$ cat config.mk
export PLATFORM = asap7
export DESIGN_NAME = hazard_scoreboard
export DESIGN_NICKNAME = d
export VERILOG_FILES = /design/src/rtl/hazard_pkg.sv /design/src/rtl/md_countdown.sv /design/src/rtl/hazard_scoreboard.sv
export SDC_FILE = /design/constraint.sdc
export NUM_CORES = 1
export LEC_CHECK = 0
export ABC_CLOCK_PERIOD_IN_PS = 380
export BUFFER_PORTS_ARGS = -buffer_cell BUFx2_ASAP7_75t_R
export CAP_MARGIN = 20
export CORE_UTILIZATION = 57
export CORNER = BC
export CTS_BUF_LIST = BUFx16f_ASAP7_75t_R
export CTS_CLUSTER_DIAMETER = 15
export DETAILED_ROUTE_END_ITERATION = 7
export PLACE_DENSITY = 0.92
export SLEW_MARGIN = 0
export SYNTH_ARGS = -nofsm -noshare
export SYNTH_HDL_FRONTEND = slang
export SYNTH_SLANG_ARGS = --single-unit
export TNS_END_PERCENT = 10
$ cat constraint.sdc
# times in ps, capacitances in fF
create_clock -name clk -period 380 [get_ports clk]
set_input_delay 76 -clock clk [delete_from_list [all_inputs] [get_ports clk]]
set_output_delay 76 -clock clk [all_outputs]
set_load 10 [all_outputs]
$ cat src/rtl/hazard_pkg.sv
// Shared types and helpers for the Tuse/Tnew hazard scoreboard.
// Slot layout, tnew ageing and forward-select encodings.
package hazard_pkg;

    localparam int SLOT_RA_W = 5;
    localparam int SLOT_TW   = 2;

    typedef struct packed {
        logic                 valid;
        logic [SLOT_RA_W-1:0] dst;
        logic [SLOT_TW-1:0]   tnew;
    } slot_t;

    localparam slot_t SLOT_EMPTY = '0;

    // fwd select 0 means "read the register file"; k>0 means slot k-1
    localparam int FWD_REGFILE = 0;

    function automatic logic [SLOT_TW-1:0] tnew_sat_dec(
        input logic [SLOT_TW-1:0] t
    );
        return (t == '0) ? '0 : t - 1'b1;
    endfunction

endpackage

$ cat src/rtl/md_countdown.sv
// Mult/div busy countdown: load on start, decrement to zero, hold.
// A load while already busy restarts the full latency.
module md_countdown #(
    parameter int LAT = 5
) (
    input  logic clk,
    input  logic reset_n,
    input  logic load,
    output logic busy
);

    localparam int W = $clog2(LAT + 1);

    logic [W-1:0] cnt_q, cnt_d;

    // next count: reload, otherwise count down and stick at zero
    always_comb begin
        cnt_d = cnt_q;
        if (load) begin
            cnt_d = W'(LAT);
        end else if (cnt_q != '0) begin
            cnt_d = cnt_q - 1'b1;
        end
    end

    // counter register
    always_ff @(posedge clk or negedge reset_n) begin
        if (!reset_n) begin
            cnt_q <= '0;
        end else begin
            cnt_q <= cnt_d;
        end
    end

    assign busy = (cnt_q != '0);

endmodule

$ cat src/rtl/hazard_scoreboard.sv
// Tuse/Tnew hazard unit: per-stage writer slots, ID stall and forwarding,
// internal mult/div busy tracking and a stall-cycle counter.
module hazard_scoreboard
    import hazard_pkg::*;
#(
    parameter int NSTAGE = 3,
    parameter int RA_W   = SLOT_RA_W,
    parameter int TW     = SLOT_TW,
    parameter int MD_LAT = 5,
    parameter int CNT_W  = 32,
    localparam int SELW  = $clog2(NSTAGE + 1)
) (
    input  logic             clk,
    input  logic             reset_n,
    input  logic             id_valid,
    input  logic [RA_W-1:0]  id_rs,
    input  logic [RA_W-1:0]  id_rt,
    input  logic             id_use_rs,
    input  logic             id_use_rt,
    input  logic [TW-1:0]    id_tuse_rs,
    input  logic [TW-1:0]    id_tuse_rt,
    input  logic             id_wr,
    input  logic [RA_W-1:0]  id_dst,
    input  logic [TW-1:0]    id_tnew,
    input  logic             id_hilo,
    input  logic             md_start,
    input  logic             flush,
    output logic             stall,
    output logic [SELW-1:0]  fwd_rs_sel,
    output logic [SELW-1:0]  fwd_rt_sel,
    output logic             md_busy,
    output logic [CNT_W-1:0] stall_cycles
);

    slot_t slot_q [NSTAGE];
    slot_t slot_d [NSTAGE];

    logic [NSTAGE-1:0] hit_rs, hit_rt;
    logic              rs_match, rt_match;
    logic [TW-1:0]     rs_tnew, rt_tnew;
    logic [SELW-1:0]   rs_sel, rt_sel;
    logic              stall_rs, stall_rt, stall_hilo;
    logic              load_slot0;
    logic [CNT_W-1:0]  stall_cycles_q, stall_cycles_d;

    for (genvar g = 0; g < NSTAGE; g++) begin : g_match
        assign hit_rs[g] = slot_q[g].valid && (slot_q[g].dst == id_rs)
                           && (id_rs != '0) && id_use_rs;
        assign hit_rt[g] = slot_q[g].valid && (slot_q[g].dst == id_rt)
                           && (id_rt != '0) && id_use_rt;
    end

    // priority pick: scan oldest to youngest so the youngest hit wins
    always_comb begin
        rs_match = 1'b0;
        rt_match = 1'b0;
        rs_tnew  = '0;
        rt_tnew  = '0;
        rs_sel   = SELW'(FWD_REGFILE);
        rt_sel   = SELW'(FWD_REGFILE);
        for (int i = NSTAGE - 1; i >= 0; i--) begin
            if (hit_rs[i]) begin
                rs_match = 1'b1;
                rs_tnew  = slot_q[i].tnew;
                rs_sel   = SELW'(i + 1);
            end
            if (hit_rt[i]) begin
                rt_match = 1'b1;
                rt_tnew  = slot_q[i].tnew;
                rt_sel   = SELW'(i + 1);
            end
        end
    end

    // stall and forward decisions; flush deliberately plays no part here
    always_comb begin
        stall_rs   = rs_match && (rs_tnew > id_tuse_rs);
        stall_rt   = rt_match && (rt_tnew > id_tuse_rt);
        stall_hilo = id_hilo && (md_busy || md_start);
        stall      = id_valid && (stall_rs || stall_rt || stall_hilo);
        fwd_rs_sel = (rs_match && rs_tnew == '0) ? rs_sel : SELW'(FWD_REGFILE);
        fwd_rt_sel = (rt_match && rt_tnew == '0) ? rt_sel : SELW'(FWD_REGFILE);
    end

    // slot shift: new writer or bubble into EX, age the rest, flush kills young
    always_comb begin
        load_slot0 = id_valid && id_wr && (id_dst != '0) && !stall && !flush;
        slot_d[0]  = SLOT_EMPTY;
        if (load_slot0) begin
            slot_d[0].valid = 1'b1;
            slot_d[0].dst   = id_dst;
            slot_d[0].tnew  = id_tnew;
        end
        for (int i = 1; i < NSTAGE; i++) begin
            slot_d[i]      = slot_q[i-1];
            slot_d[i].tnew = tnew_sat_dec(slot_q[i-1].tnew);
            if (flush && i <= NSTAGE - 2) begin
                slot_d[i] = SLOT_EMPTY;
            end
        end
        stall_cycles_d = stall_cycles_q + CNT_W'(stall);
    end

    // slot and statistics registers
    always_ff @(posedge clk or negedge reset_n) begin
        if (!reset_n) begin
            for (int i = 0; i < NSTAGE; i++) begin
                slot_q[i] <= SLOT_EMPTY;
            end
            stall_cycles_q <= '0;
        end else begin
            for (int i = 0; i < NSTAGE; i++) begin
                slot_q[i] <= slot_d[i];
            end
            stall_cycles_q <= stall_cycles_d;
        end
    end

    assign stall_cycles = stall_cycles_q;

    md_countdown #(
        .LAT (MD_LAT)
    ) u_md (
        .clk     (clk),
        .reset_n (reset_n),
        .load    (md_start && !flush),
        .busy    (md_busy)
    );

endmodule

==> Word level (Yosys, flattened, before mapping) <==
Index checks and enable logic that the tools add are counted.
{ "op_classes": {"add_sub_neg": 4, "magnitude_cmp": 2, "eq_ne": 6, "mux": 26, "n_reduce_logical": 43} }
{ "ops": {"columns": ["operator", "count"], "rows": [
  ["32-bit by 1-bit adder with 32-bit output", 1],
  ["2-bit two-way mux", 16],
  ["5-bit == test", 6],
  ["1-bit logical AND", 29],
  ["8-bit two-way mux", 2],
  ["5-bit nonzero test", 3],
  ["2-bit logical NOT", 4],
  ["1-bit two-way mux", 6],
  ["3-bit two-way mux", 2],
  ["2-bit > comparator", 2],
  ["2-bit by 1-bit subtractor with 2-bit output (second input constant)", 2],
  ["1-bit logical OR", 3],
  ["3-bit nonzero test", 1],
  ["3-bit by 1-bit subtractor with 3-bit output (second input constant)", 1],
  ["1-bit logical NOT", 2],
  ["2-bit nonzero test", 1]
]} }
{ "word_totals": {"regBits": 59, "output_inout_bits": 38, "wordCells": 92} }

==> Longest topological paths before layout <==
Gate-level depths: netlist (run 1).
{ "logic_depth": {"word_depth": 16, "depth_mapped": 11} }

==> Modules after synthesis <==
From an unflattened synthesis (run 1), not the netlist that was laid out.
{ "hier_totals": {"cells_unflattened": 314, "hier_area_um2": 49.018} }
{ "modules_own_cells": {"columns": ["mod", "n_inst", "cells_per_inst", "area_per_inst_um2", "seq_area_each_um2"], "rows": [
  ["hazard_scoreboard", 1, 300, 46.977, 21.228],
  ["md_countdown", 1, 14, 2.041, 1.137]
]} }

==> Least setup slack after synthesis (run 1) <==
No wires, ideal clock.
{ "synth_path": {"path_type": "input port to output port", "start": "in id_rt[2]", "end": "out stall", "arrival_ps": 282.2, "setup_slack_ps": 21.8, "path_stages": 9, "path_buffers": 1, "cell_sequence": "XNOR2x1 OR4x1 OR4x1 OR3x1 AO221x1 MAJx2 AO21x1 BUFx3 INVx1"} }
{ "synth_between": {"elab_chain_cells": 12, "word_cells_on_any_way": 24, "cone_classes": "order compare: 1; eq/ne: 3; mux: 6; reduce/logical: 14"} }
{ "synth_lines": {"columns": ["item", "line_no", "rtl"], "rows": [
  ["start, declared", "hazard_scoreboard.sv:17", "input logic [RA_W-1:0] id_rt,"],
  ["5-bit == test", "hazard_scoreboard.sv:49", "assign hit_rt[g] = slot_q[g].valid && (slot_q[g].dst == id_rt)"],
  ["1-bit logical AND", "hazard_scoreboard.sv:49", null],
  ["1-bit logical AND (2 in a row)", "hazard_scoreboard.sv:50", "&& (id_rt != '0) && id_use_rt;"],
  ["2-bit two-way mux (3 in a row)", "hazard_scoreboard.sv:67", "if (hit_rt[i]) begin"],
  ["2-bit > comparator", "hazard_scoreboard.sv:78", "stall_rt = rt_match && (rt_tnew > id_tuse_rt);"],
  ["1-bit logical AND *", "hazard_scoreboard.sv:78", null],
  ["1-bit logical OR * (2 in a row)", "hazard_scoreboard.sv:80", "stall = id_valid && (stall_rs || stall_rt || stall_hilo);"],
  ["1-bit logical AND *", "hazard_scoreboard.sv:80", null],
  ["end, declared", "hazard_scoreboard.sv:28", "output logic stall,"]
]} }
Every way passes the cells marked *; elsewhere a longest branch is shown, timed or not.

==> Worst setup path after layout (run 1) <==
{ "layout_path": {"start": "in id_rt[1]", "end": "out stall"} }
The elaborated chain is that of the path after synthesis.

==> results of run 1 <==
[placed cells by master (no fill, tap or decap), drive strengths merged, types with 3 or more instances in the layout]
cell       Yosys  layout
BUF            7      79
INV           53      60
DFFASRHQN     59      59
TIEHI          1      59
XNOR2         45      45
OR3           20      20
OR4           19      19
XOR2          17      17
AND2          14      14
OR2           13      13
NOR2          10      10
OR5           10      10
NAND2          9       9
AND4           9       9
AND3           8       8
AO21           6       6
OA21           5       5
AOI21          4       4
AO22           3       3
[flip-flops by register name, summed over array words and instances, names as in the netlist]
name / cells
u_md.cnt_q: 3
slot_q: 18
slot_d: 6
stall_cycles: 32
[per-layer routing]
metal | vias to the layer above | wire length [um] | GRT usage
M7 | - | 0 | 0
M6 | 0 | 0 | 0
M5 | 0 | 31 | 0.0227
M4 | 38 | 107 | 0.0376
M3 | 252 | 526 | 0.201
M2 | 1866 | 321 | 0.193
M1 | 1249 | - | -
[critical path, cell delays in order]
cell     delay (ps)
BUFx2            17
XNOR2x1          17
OR4x1            27
OR4x1            35
OR3x1            25
AO221x1          23
MAJx2            23
AO21x1           19
INVx1             7
BUFx2            25
[synthesized netlist by cell type (2+ instances only)]
master | instances | share of area
XNOR2x2 | 19 | 0.060
AO22x1 | 2 | 0.0052
OR5x1 | 10 | 0.023
NAND3x1 | 2 | 0.0063
DFFASRHQNx1 | 59 | 0.44
OA21x2 | 5 | 0.010
OR2x2 | 12 | 0.021
AO21x1 | 6 | 0.010
OR3x1 | 14 | 0.024
BUFx3 | 2 | 0.0035
BUFx6f | 2 | 0.0058
NAND2x1 | 9 | 0.016
AND2x2 | 14 | 0.024
AND4x1 | 8 | 0.016
OA211x2 | 2 | 0.0046
XOR2x2 | 17 | 0.054
OR4x1 | 18 | 0.036
AO211x2 | 2 | 0.0092
INVx1 | 53 | 0.046
OAI21x1 | 2 | 0.0046
AOI21x1 | 4 | 0.0092
XNOR2x1 | 26 | 0.090
BUFx2 | 3 | 0.0043
AND3x1 | 8 | 0.014
OR3x2 | 6 | 0.012
NOR2x1 | 10 | 0.017
[kinds of logic after synthesis]
kind of cell,synth area share
and+or+nand+nor,0.222
DFF,0.441
AOI/OAI and AO/OA,0.0708
xor gates and xnor gates,0.204
buffers and inverters,0.0592
adders and majority gates,0.00259
other,0.000863
[report_power, final]
part	switching [mW]	internal [mW]
clock	0.114	0.221
combinational	0.141	0.0799
sequential	0.0286	0.196
total	0.284	0.497
[stage by stage]
step	worst slack, ps	power [mW]	instance area, um2
after CTS	5.64	0.783	63.0
after detailed placement	6.39	0.448	59.7
after floorplan	21.8	0.397	53.2
final	6.47	0.781	63.0
after global placement	9.15	0.444	59.7
after global routing	2.17	0.799	63.0
[how the worst max path moves through the flow]
stage | endpoint | slack (ps) | depth (start not counted)
after global placement | stall | 9 | 10
after CTS | stall | 6 | 10
after global routing | stall | 2 | 10
after floorplan | stall | 22 | 9
final | stall | 6 | 10
after detailed placement | stall | 6 | 10
[layout make-up]
cell class	instances	area [um2]
clock inverters	7	0.452
fillers	388	23.2
multi-input cells	207	25.3
clock buffers	9	2.89
inverters	53	2.32
well taps	68	1.98
repair buffers	70	5.15
flip-flops and latches	59	22.4
tie cells	59	2.58
[repair_timing]
item	CTS	global route
endpoints found under the setup margin	0	1
setup buffers	0	0
gates resized for setup	0	1
==> flow_summary.yaml, run 1 <==
run_status:
  outcome: "complete, no violations"
route:
  antenna_left: 0
  total_detailed_routing_wirelength_um: 987
  drc_viols: 0
  wl_per_cell_um: 1.86
  vias_per_cell: 6.40
  drt_first_pass_iters: 3
  detail_route.iter0.violations: 79
  dr_total_vias: 3405
power_and_ir_drop:
  p_leak_nw: 33.3
  ir_drop_v: 0.00449
  p_per_area_nw_per_um2: 12400
die:
  die-area_um2: 131
  die_h_um: 11.4
  boundaryPins: 68
  std_cell_rows: 34
  core_um2: 86.3
  die_width_um: 11.4
  initial_utilization: 0.588
sta:
  relSlewSlack: 0.359
  finalSetupViolCount: 0
  timing.setup.tns_ps: 0
  timing.final.hold_violations: 0
  achievable_freq_ghz: 2.68
  clock_skew_ps: 6.67
  timing.final.crit_share: 0.983
  worst-slew-pin-transition_ps: 205
  rsz0062_at_grt: "no"
  final.hold.worst_slack_ps: 37.5
  slew_violations: 0
  min_period_ps: 374
critical_path:
  crit-reg2reg-capture: "stall_cycles[27]"
  timing_worst_setup_path_type: "input port to primary output"
  setup.worst_path.start: "id_rt[1]"
  timing.reg2reg.setup_slack_ps: 55
  arrival_ps: 298
  setup.worst_path.start_class: "input port"
  cp_data_required_time_ps: 304
  endpoint_kind: "primary output"
  reg2reg_depth: 9
  rr_startpoint: "slot_d[3]"
  critPathMaxFanout: 4
place:
  gp_congestion: 0.569
  numPortBuffers: 67
  detailedPlacementHpwl_um: 769
  post-place-cells: 516
min_path:
  timing.hold.worst_path_depth: 1
  min-delay-start: "slot_d[7]"
  worstHoldEndpoint: "slot_q[7]"
  timing.hold.worst.class: "register to register"
cells_and_area:
  final_layout_size_suffix_gt1_frac: 0.366
  areaGrowthSynthToFinish_pct: 24.3
  final-instance-count-excl-fill: 532
  diodes: 0
  final_util: 0.731
  nets: 489
clocking:
  clk_path_buf_depth: 2
  clk_root_buffer_cell: "BUFx16f"
  tritoncts.num_buffers: 9
  clk_latency_ps: 38
  tritoncts_num_sinks: 59
  clk_pin_slew_worst_paths_ps: 8
  cts.hold.buffers_added: 0
  tritoncts: "done"
  clock_tree.htree_level_count: 3
logic_synthesis:
  synthFlopType: "DFFASRHQNx1"
  ys_seq_area_frac: 0.441
  yosys.cell_types.count: 38
  postSynthCellCount: 327
  mean_area_per_synthesized_cell_um2: 0.155
  yosysWarnings: 1
  postSynthRegisterBits: 59
  async_flop_share: 1.00
  syn-cell-area_um2: 50.7
grt:
  globalRoute.totalOverflow: 0
  first_pass_grt_wire_length_um: 1600
  grt_start_max_net_pins: 60
  grt_pass1_vias: 3389
  grt.total_usage: 0.0930
job:
  cap_violations: 0
(Power assumes the default switching activity.)
==> inputs of run 2 (changes only) <==
--- a/config.mk
+++ b/config.mk
@@ -5,15 +5,15 @@
 export SDC_FILE = /design/constraint.sdc
 export NUM_CORES = 1
 export LEC_CHECK = 0
-export ABC_CLOCK_PERIOD_IN_PS = 380
-export BUFFER_PORTS_ARGS = -buffer_cell BUFx2_ASAP7_75t_R
+export ABC_AREA = 1
 export CAP_MARGIN = 20
-export CORE_UTILIZATION = 57
+export CORE_UTILIZATION = 60
 export CORNER = BC
 export CTS_BUF_LIST = BUFx16f_ASAP7_75t_R
 export CTS_CLUSTER_DIAMETER = 15
 export DETAILED_ROUTE_END_ITERATION = 7
-export PLACE_DENSITY = 0.92
+export DONT_BUFFER_PORTS = 1
+export PLACE_DENSITY = 0.88
 export SLEW_MARGIN = 0
 export SYNTH_ARGS = -nofsm -noshare
 export SYNTH_HDL_FRONTEND = slang
==> run 2 against run 1 <==
Wire length rose by 23%. Clock skew fell by 3.8 ps. Power rose by 5.9%.
==> flow_summary.yaml, run 2 <==
grt:
  globalRoute.totalOverflow: 0
  first_pass_grt_wire_length_um: 1920
  grt_start_max_net_pins: 60
  grt.total_usage: 0.0999
  grt_pass1_vias: 3982
cells_and_area:
  fill_cells: 531
  nets: 581
  ff_latch_area_um2: 22.4
  largest_register_ffs: 32
  areaGrowthSynthToFinish_pct: 11.0
  final_layout_size_suffix_gt1_frac: 0.182
  diodes: 0
  layout.cells.most_common: "INVx1"
  multiInputGateArea_um2: 37.5
  layout_common_cells: "87 x INVx1, 67 x NOR2x1, 59 x DFFASRHQNx1, 59 x TIEHIx1, 50 x NAND2x1"
sta:
  finalSetupViolCount: 0
  rsz0062_at_grt: "no"
  min_period_ps: 356
  slew_violations: 0
  clock_skew_ps: 2.83
  achievable_freq_ghz: 2.81
  timing.setup.tns_ps: 0
  timing.final.crit_share: 0.938
  timing.final.hold_violations: 0
  worst-slew-pin-transition_ps: 115
  relSlewSlack: 0.640
  post-route-worst-setup-slack_ps: 23.6
die:
  die-area_um2: 155
  die_h_um: 12.5
  core_um2: 107
  std_cell_rows: 38
  initial_utilization: 0.613
  boundaryPins: 68
  die_width_um: 12.5
clocking:
  clock_tree.htree_level_count: 3
  clk_latency_ps: 37
  clk_root_buffer_cell: "BUFx16f"
  clk_pin_slew_worst_paths_ps: 8
  clk_path_buf_depth: 2
  tritoncts: "done"
  tritoncts_num_sinks: 59
  tritoncts.num_buffers: 9
route:
  wl_per_cell_um: 1.93
  drt_first_pass_iters: 3
  dr_total_vias: 4156
  vias_per_cell: 6.58
  detail_route.iter0.violations: 83
  antenna_left: 0
  drc_viols: 0
  total_detailed_routing_wirelength_um: 1220
critical_path:
  endpoint_kind: "primary output"
  cp_common_cell: "AOI21x1"
  timing.critical_path.slowest_stage_cell: "DFFASRHQNx1"
  setup.worst_path.start_class: "register"
  arrival_ps: 280
  critPathMaxFanout: 5
  timing_worst_setup_path_type: "register to primary output"
  timing.critical_path.slowest_cell_delay_ps: 58
  crit_chain: "BUFx6f -> NOR2x2 -> NOR2x1 -> NAND2x1 -> INVx1 -> NAND2x1 -> NOR2x2 -> AOI21x1 -> AOI21x1 -> AOI21x1 -> INVx1 -> NOR2x1 -> AOI21x1 -> BUFx4f"
  cp_data_required_time_ps: 304
logic_synthesis:
  synth_common_cells: "86 x INVx1, 67 x NOR2x1, 59 x DFFASRHQNx1"
  mean_area_per_synthesized_cell_um2: 0.134
  synth_compound_gate_area_share: 0.0712
  async_flop_share: 1.00
  fraction_of_synthesized_cell_area_in_xor_and_xnor_cells: 0.0952
  postSynthCellCount: 488
  synth_comb_area_leader: "simple AND/OR/NAND/NOR gates"
  yosys.cell_types.count: 35
  postSynthRegisterBits: 59
  yosysWarnings: 1
  post_synth_fa_ha_maj_area_fraction: 0
  ys_seq_area_frac: 0.341
  synth.most_common_cell: "INVx1"
  synth_simple_gate_area_share: 0.405
  synthFlopType: "DFFASRHQNx1"
  syn-cell-area_um2: 65.6
  post-synth-top-area-fraction: 0.341
  synth.largest_area_cell: "DFFASRHQNx1"
  top_cells_by_area_synth: "DFFASRHQNx1 34%, NOR2x1 8.9%, NAND2x1 6.7%, NAND3x1 6.4%, INVx1 5.7%"
place:
  numPortBuffers: 0
  detailedPlacementHpwl_um: 994
  pre_cts_ws_ps: 32.1
  gp_congestion: 0.549
power_and_ir_drop:
  p_per_area_nw_per_um2: 11400
  design_power_total_mw: 0.827
  p_leak_nw: 39.0
  clock_power_share: 0.405
  internal-power_mw: 0.499
  switchingPower_mw: 0.328
  comb_power_share: 0.313
  ir_drop_v: 0.00452
  switching_share: 0.397
  seq_power_share: 0.282
min_path:
  timing.hold.worst.class: "input port to async pin"
job:
  cap_violations: 0
run_status:
  outcome: "complete, no violations"
-- run 2: cell types whose count changed in the layout (fill, tap and decap cells not counted), moves of 15 or more --
cell | previous run | this run
BUFx2 | 67 | 0
AND3x1 | 8 | 35
NAND3x1 | 2 | 26
XNOR2x1 | 26 | 4
INVx1 | 54 | 87
NOR2x1 | 10 | 67
NAND2x1 | 9 | 50
OAI21x1 | 2 | 17
OR4x1 | 18 | 0
-- run 2: cell type report --
type | count | share of cell area
tie | 59 | 0.0355
clock buffer | 9 | 0.0397
timing repair buffer | 6 | 0.0100
sequential | 59 | 0.307
multi-input combinational | 324 | 0.515
clock inverter | 7 | 0.00581
inverter | 92 | 0.0567
tap | 76 | 0.0304
-- run 2: cells by family (layout without fill, tap and decap cells) --
| family | after synthesis | in the layout |
|---|---|---|
| AOI/OAI and AO/OA | 40 | 40 |
| xor gates and xnor gates | 38 | 38 |
| buffers and inverters | 104 | 114 |
| DFF | 59 | 59 |
| other | 1 | 59 |
| and+or+nand+nor | 246 | 246 |
-- run 2: worst paths after layout --
| path | startpoint | endpoint | slack, ps | cells after the start |
|---|---|---|---|---|
| max reg2reg | slot_d[3] | stall_cycles[8] | 36 | 15 |
| max | slot_d[3] | stall | 24 | 14 |
| min | reset_n | stall_cycles[30] | 21 | 0 |
| min reg2reg | u_md.cnt_q[2] | u_md.cnt_q[2] | 39 | 1 |
| min in group clk | flush | slot_d[3] | 36 | 1 |
| max in group asynchronous | reset_n | slot_q[6] | 334 | 0 |
-- run 2: power by group through the flow --
stage               Clock [mW]  Combinational (mW)  Sequential, mW
floorplan                    0               0.258           0.225
global placement             0               0.254           0.235
CTS                      0.335               0.257           0.234
detailed placement           0               0.257           0.236
finish                   0.335               0.259           0.233
global route             0.345               0.267           0.235
-- run 2: worst max-delay path: cells and delay by family (launching register included) --
kind	cells	cell delay (ps)
AOI/OAI and AO/OA	4	56
and+or+nand+nor	6	66
buffers and inverters	4	60
DFF	1	58
-- run 2: layer usage --
| metal | wire, um | GRT usage | part of all wire |
|---|---|---|---|
| M2 | 372 | 0.185 | 0.31 |
| M3 | 651 | 0.224 | 0.53 |
| M4 | 127 | 0.0434 | 0.10 |
| M5 | 67 | 0.0343 | 0.055 |
| M6 | 0 | 0 | 0 |
| M7 | 0 | 0 | 0 |
-- run 2: what timing repair did --
action                                  CTS  global route
setup buffers                             0             4
hold buffers                              0             0
endpoints found under the hold margin     0             0
resized for setup                         0             1
endpoints found under the setup margin    0             1
-- run 2: per-stage QoR --
stage          instance area, um2  std cells  utilization  hold WS [ps]
6_report                     72.8        632        0.681          21.2
5_1_grt                      72.8        632        0.681          20.6
4_1_cts                      72.3        628        0.676          20.6
3_5_place_dp                 69.0        612        0.645          38.4
3_3_place_gp                 69.0        612        0.645          37.7
2_1_floorplan                68.1        546            -          35.8
==> inputs of run 3 (changes only) <==
--- a/config.mk
+++ b/config.mk
@@ -7,13 +7,13 @@
 export LEC_CHECK = 0
 export ABC_AREA = 1
 export CAP_MARGIN = 20
-export CORE_UTILIZATION = 60
+export CORE_UTILIZATION = 40
 export CORNER = BC
 export CTS_BUF_LIST = BUFx16f_ASAP7_75t_R
 export CTS_CLUSTER_DIAMETER = 15
 export DETAILED_ROUTE_END_ITERATION = 7
 export DONT_BUFFER_PORTS = 1
-export PLACE_DENSITY = 0.88
+export PLACE_DENSITY = 0.67
 export SLEW_MARGIN = 0
 export SYNTH_ARGS = -nofsm -noshare
 export SYNTH_HDL_FRONTEND = slang
==> run 3 against run 2 <==
Die area increased by 41%. Clock skew increased by 4.2 ps. Power about the same. Critical endpoint unchanged. Highest routed layer unchanged.
==> flow_summary.yaml, run 3 (synthesized netlist as in run 2, its figures left out) <==
run_status:
  outcome: "complete, no violations"
critical_path:
  timing.critical_path.slowest_cell_delay_ps: 46
  cp_data_required_time_ps: 304
  crit_chain: "BUFx6f -> NOR2x1 -> NOR2x1 -> NAND2x1 -> NOR2x1 -> NAND2x2 -> INVx3 -> NOR3x1 -> OAI21x1 -> NAND2x1 -> OAI21x1 -> AOI21x1 -> BUFx6f"
  path_delay_family: "simple AND/OR/NAND/NOR gates"
  timing_worst_setup_path_type: "register to primary output"
  arrival_ps: 289
  crit_buf_inv: 3
  timing.critical_path.slowest_stage_cell: "DFFASRHQNx1"
  reg2reg_depth: 17
  cp_common_cell: "NOR2x1"
  endpoint_kind: "primary output"
  timing.critical_path.depth: 13
  critPathMaxFanout: 8
  setup.worst_path.start_class: "register"
die:
  boundaryPins: 68
  die-area_um2: 219
  std_cell_rows: 47
  initial_utilization: 0.405
  core_um2: 162
  die_width_um: 14.8
  die_h_um: 14.8
sta:
  finalSetupViolCount: 0
  relSlewSlack: 0.650
  final.hold.worst_slack_ps: 22.6
  post-route-worst-setup-slack_ps: 15.0
  slew_violations: 0
  timing.final.crit_share: 0.961
  timing.setup.tns_ps: 0
  rsz0062_at_grt: "no"
  min_period_ps: 365
  achievable_freq_ghz: 2.74
  clock_skew_ps: 7.03
  timing.final.hold_violations: 0
  worst-slew-pin-transition_ps: 112
place:
  gp_congestion: 0.564
  detailedPlacementHpwl_um: 1060
  pre_cts_ws_ps: 38.7
  numPortBuffers: 0
clocking:
  cts_resized: 0
  clock_tree.htree_level_count: 3
  clk_root_buffer_cell: "BUFx16f"
  tritoncts.num_buffers: 9
  clk_pin_slew_worst_paths_ps: 8
  tritoncts: "done"
  tritoncts_num_sinks: 59
  clk_path_buf_depth: 2
  clk_latency_ps: 41
power_and_ir_drop:
  ir_drop_v: 0.00371
  comb_power_share: 0.310
  seq_power_share: 0.282
  clock_power_share: 0.408
  p_leak_nw: 38.8
  p_per_area_nw_per_um2: 11300
  internal-power_mw: 0.498
  switching_share: 0.397
  switchingPower_mw: 0.329
grt:
  globalRoute.totalOverflow: 0
  grt.total_usage: 0.0746
  grt_pass1_vias: 3980
  grt_start_max_net_pins: 60
  first_pass_grt_wire_length_um: 1990
job:
  cap_violations: 0
route:
  detail_route.iter0.violations: 73
  route.layer.m2.wl_um: 416
  vias_per_cell: 6.30
  route.m4.wl_um: 141
  total_detailed_routing_wirelength_um: 1270
  antenna_left: 0
  drc_viols: 0
  m3_wirelength_um: 662
  wl_per_cell_um: 1.96
  drt_first_pass_iters: 3
  topRoutingLayerUsed: "M5"
  dr_total_vias: 4088
min_path:
  timing.hold.worst.class: "input port to async pin"
cells_and_area:
  nets: 580
  ff_latch_area_um2: 22.4
  areaGrowthSynthToFinish_pct: 11.6
  fill_cells: 794
  final_layout_size_suffix_gt1_frac: 0.182
  multiInputGateArea_um2: 37.5
  layout_common_cells: "86 x INVx1, 67 x NOR2x1, 59 x DFFASRHQNx1, 59 x TIEHIx1, 50 x NAND2x1"
  diodes: 0
  layout.cells.most_common: "INVx1"
  final_util: 0.452
  largest_register_ffs: 32
==> run 3: cell types whose count changed in the layout (fill, tap and decap cells not counted), sizes merged <==
cell,previous run,this run
BUF,15,14
==> run 3: what timing repair did <==
item	4_1_cts	5_1_grt
setup endpoints to repair	0	1
hold buffers	0	0
setup buffers	0	3
hold endpoints to repair	0	0
==> run 3: path summary, 6_finish.rpt <==
check | startpoint | slack (ps) | to
worst max-delay path | slot_d[3] | 15 | stall
worst min-delay path | reset_n | 23 | stall_cycles[6]
worst max register to register | slot_d[3] | 48 | stall_cycles[23]
worst min register to register | slot_q[23] | 34 | slot_d[7]
max in group asynchronous | reset_n | 335 | stall_cycles[13]
min in group clk | flush | 32 | slot_d[5]
==> run 3: cell type report <==
type | instances | share of cell area
Multi-Input combinational cell | 324 | 0.512
Inverter | 92 | 0.0564
Clock buffer | 9 | 0.0395
Clock inverter | 7 | 0.00618
Sequential cell | 59 | 0.306
Tap cell | 94 | 0.0375
Tie cell | 59 | 0.0353
Timing Repair Buffer | 5 | 0.00757
==> run 3: stage by stage <==
| step | power, mW | cell area [um2] | std cells |
|---|---|---|---|
| 3_3_place_gp | 0.490 | 69.5 | 630 |
| 2_1_floorplan | 0.483 | 68.1 | 546 |
| 3_5_place_dp | 0.493 | 69.5 | 630 |
| 6_report | 0.827 | 73.2 | 649 |
| 4_1_cts | 0.832 | 72.8 | 646 |
| 5_1_grt | 0.850 | 73.2 | 649 |
==> run 3: power groups by stage <==
stage          Sequential (mW)  Combinational, mW  Clock, mW
6_report                 0.233              0.256      0.337
5_1_grt                  0.235              0.266      0.349
4_1_cts                  0.234              0.257      0.342
3_5_place_dp             0.236              0.257          0
3_3_place_gp             0.235              0.255          0
2_1_floorplan            0.225              0.258          0
==> run 3: metal layers <==
metal	up-vias	global-route usage
M1	1568	-
M2	2232	0.144
M3	237	0.161
M4	51	0.0393
M5	0	0.0186
M6	0	0
M7	-	0
==> run 3: worst reg2reg max path, stage by stage, from the launching register on <==
cell	delay (ps)
DFFASRHQNx1	46
BUFx6f	20
NOR2x1	9
NOR2x1	9
NAND2x1	10
NOR2x1	13
NAND2x2	23
NOR2x1	14
NOR2x1	12
AOI21x1	13
NAND2x1	12
AOI21x1	11
OAI21x1	19
BUFx3	28
NOR3x2	23
NAND2x2	17
NOR2x1	12
XOR2x2	25
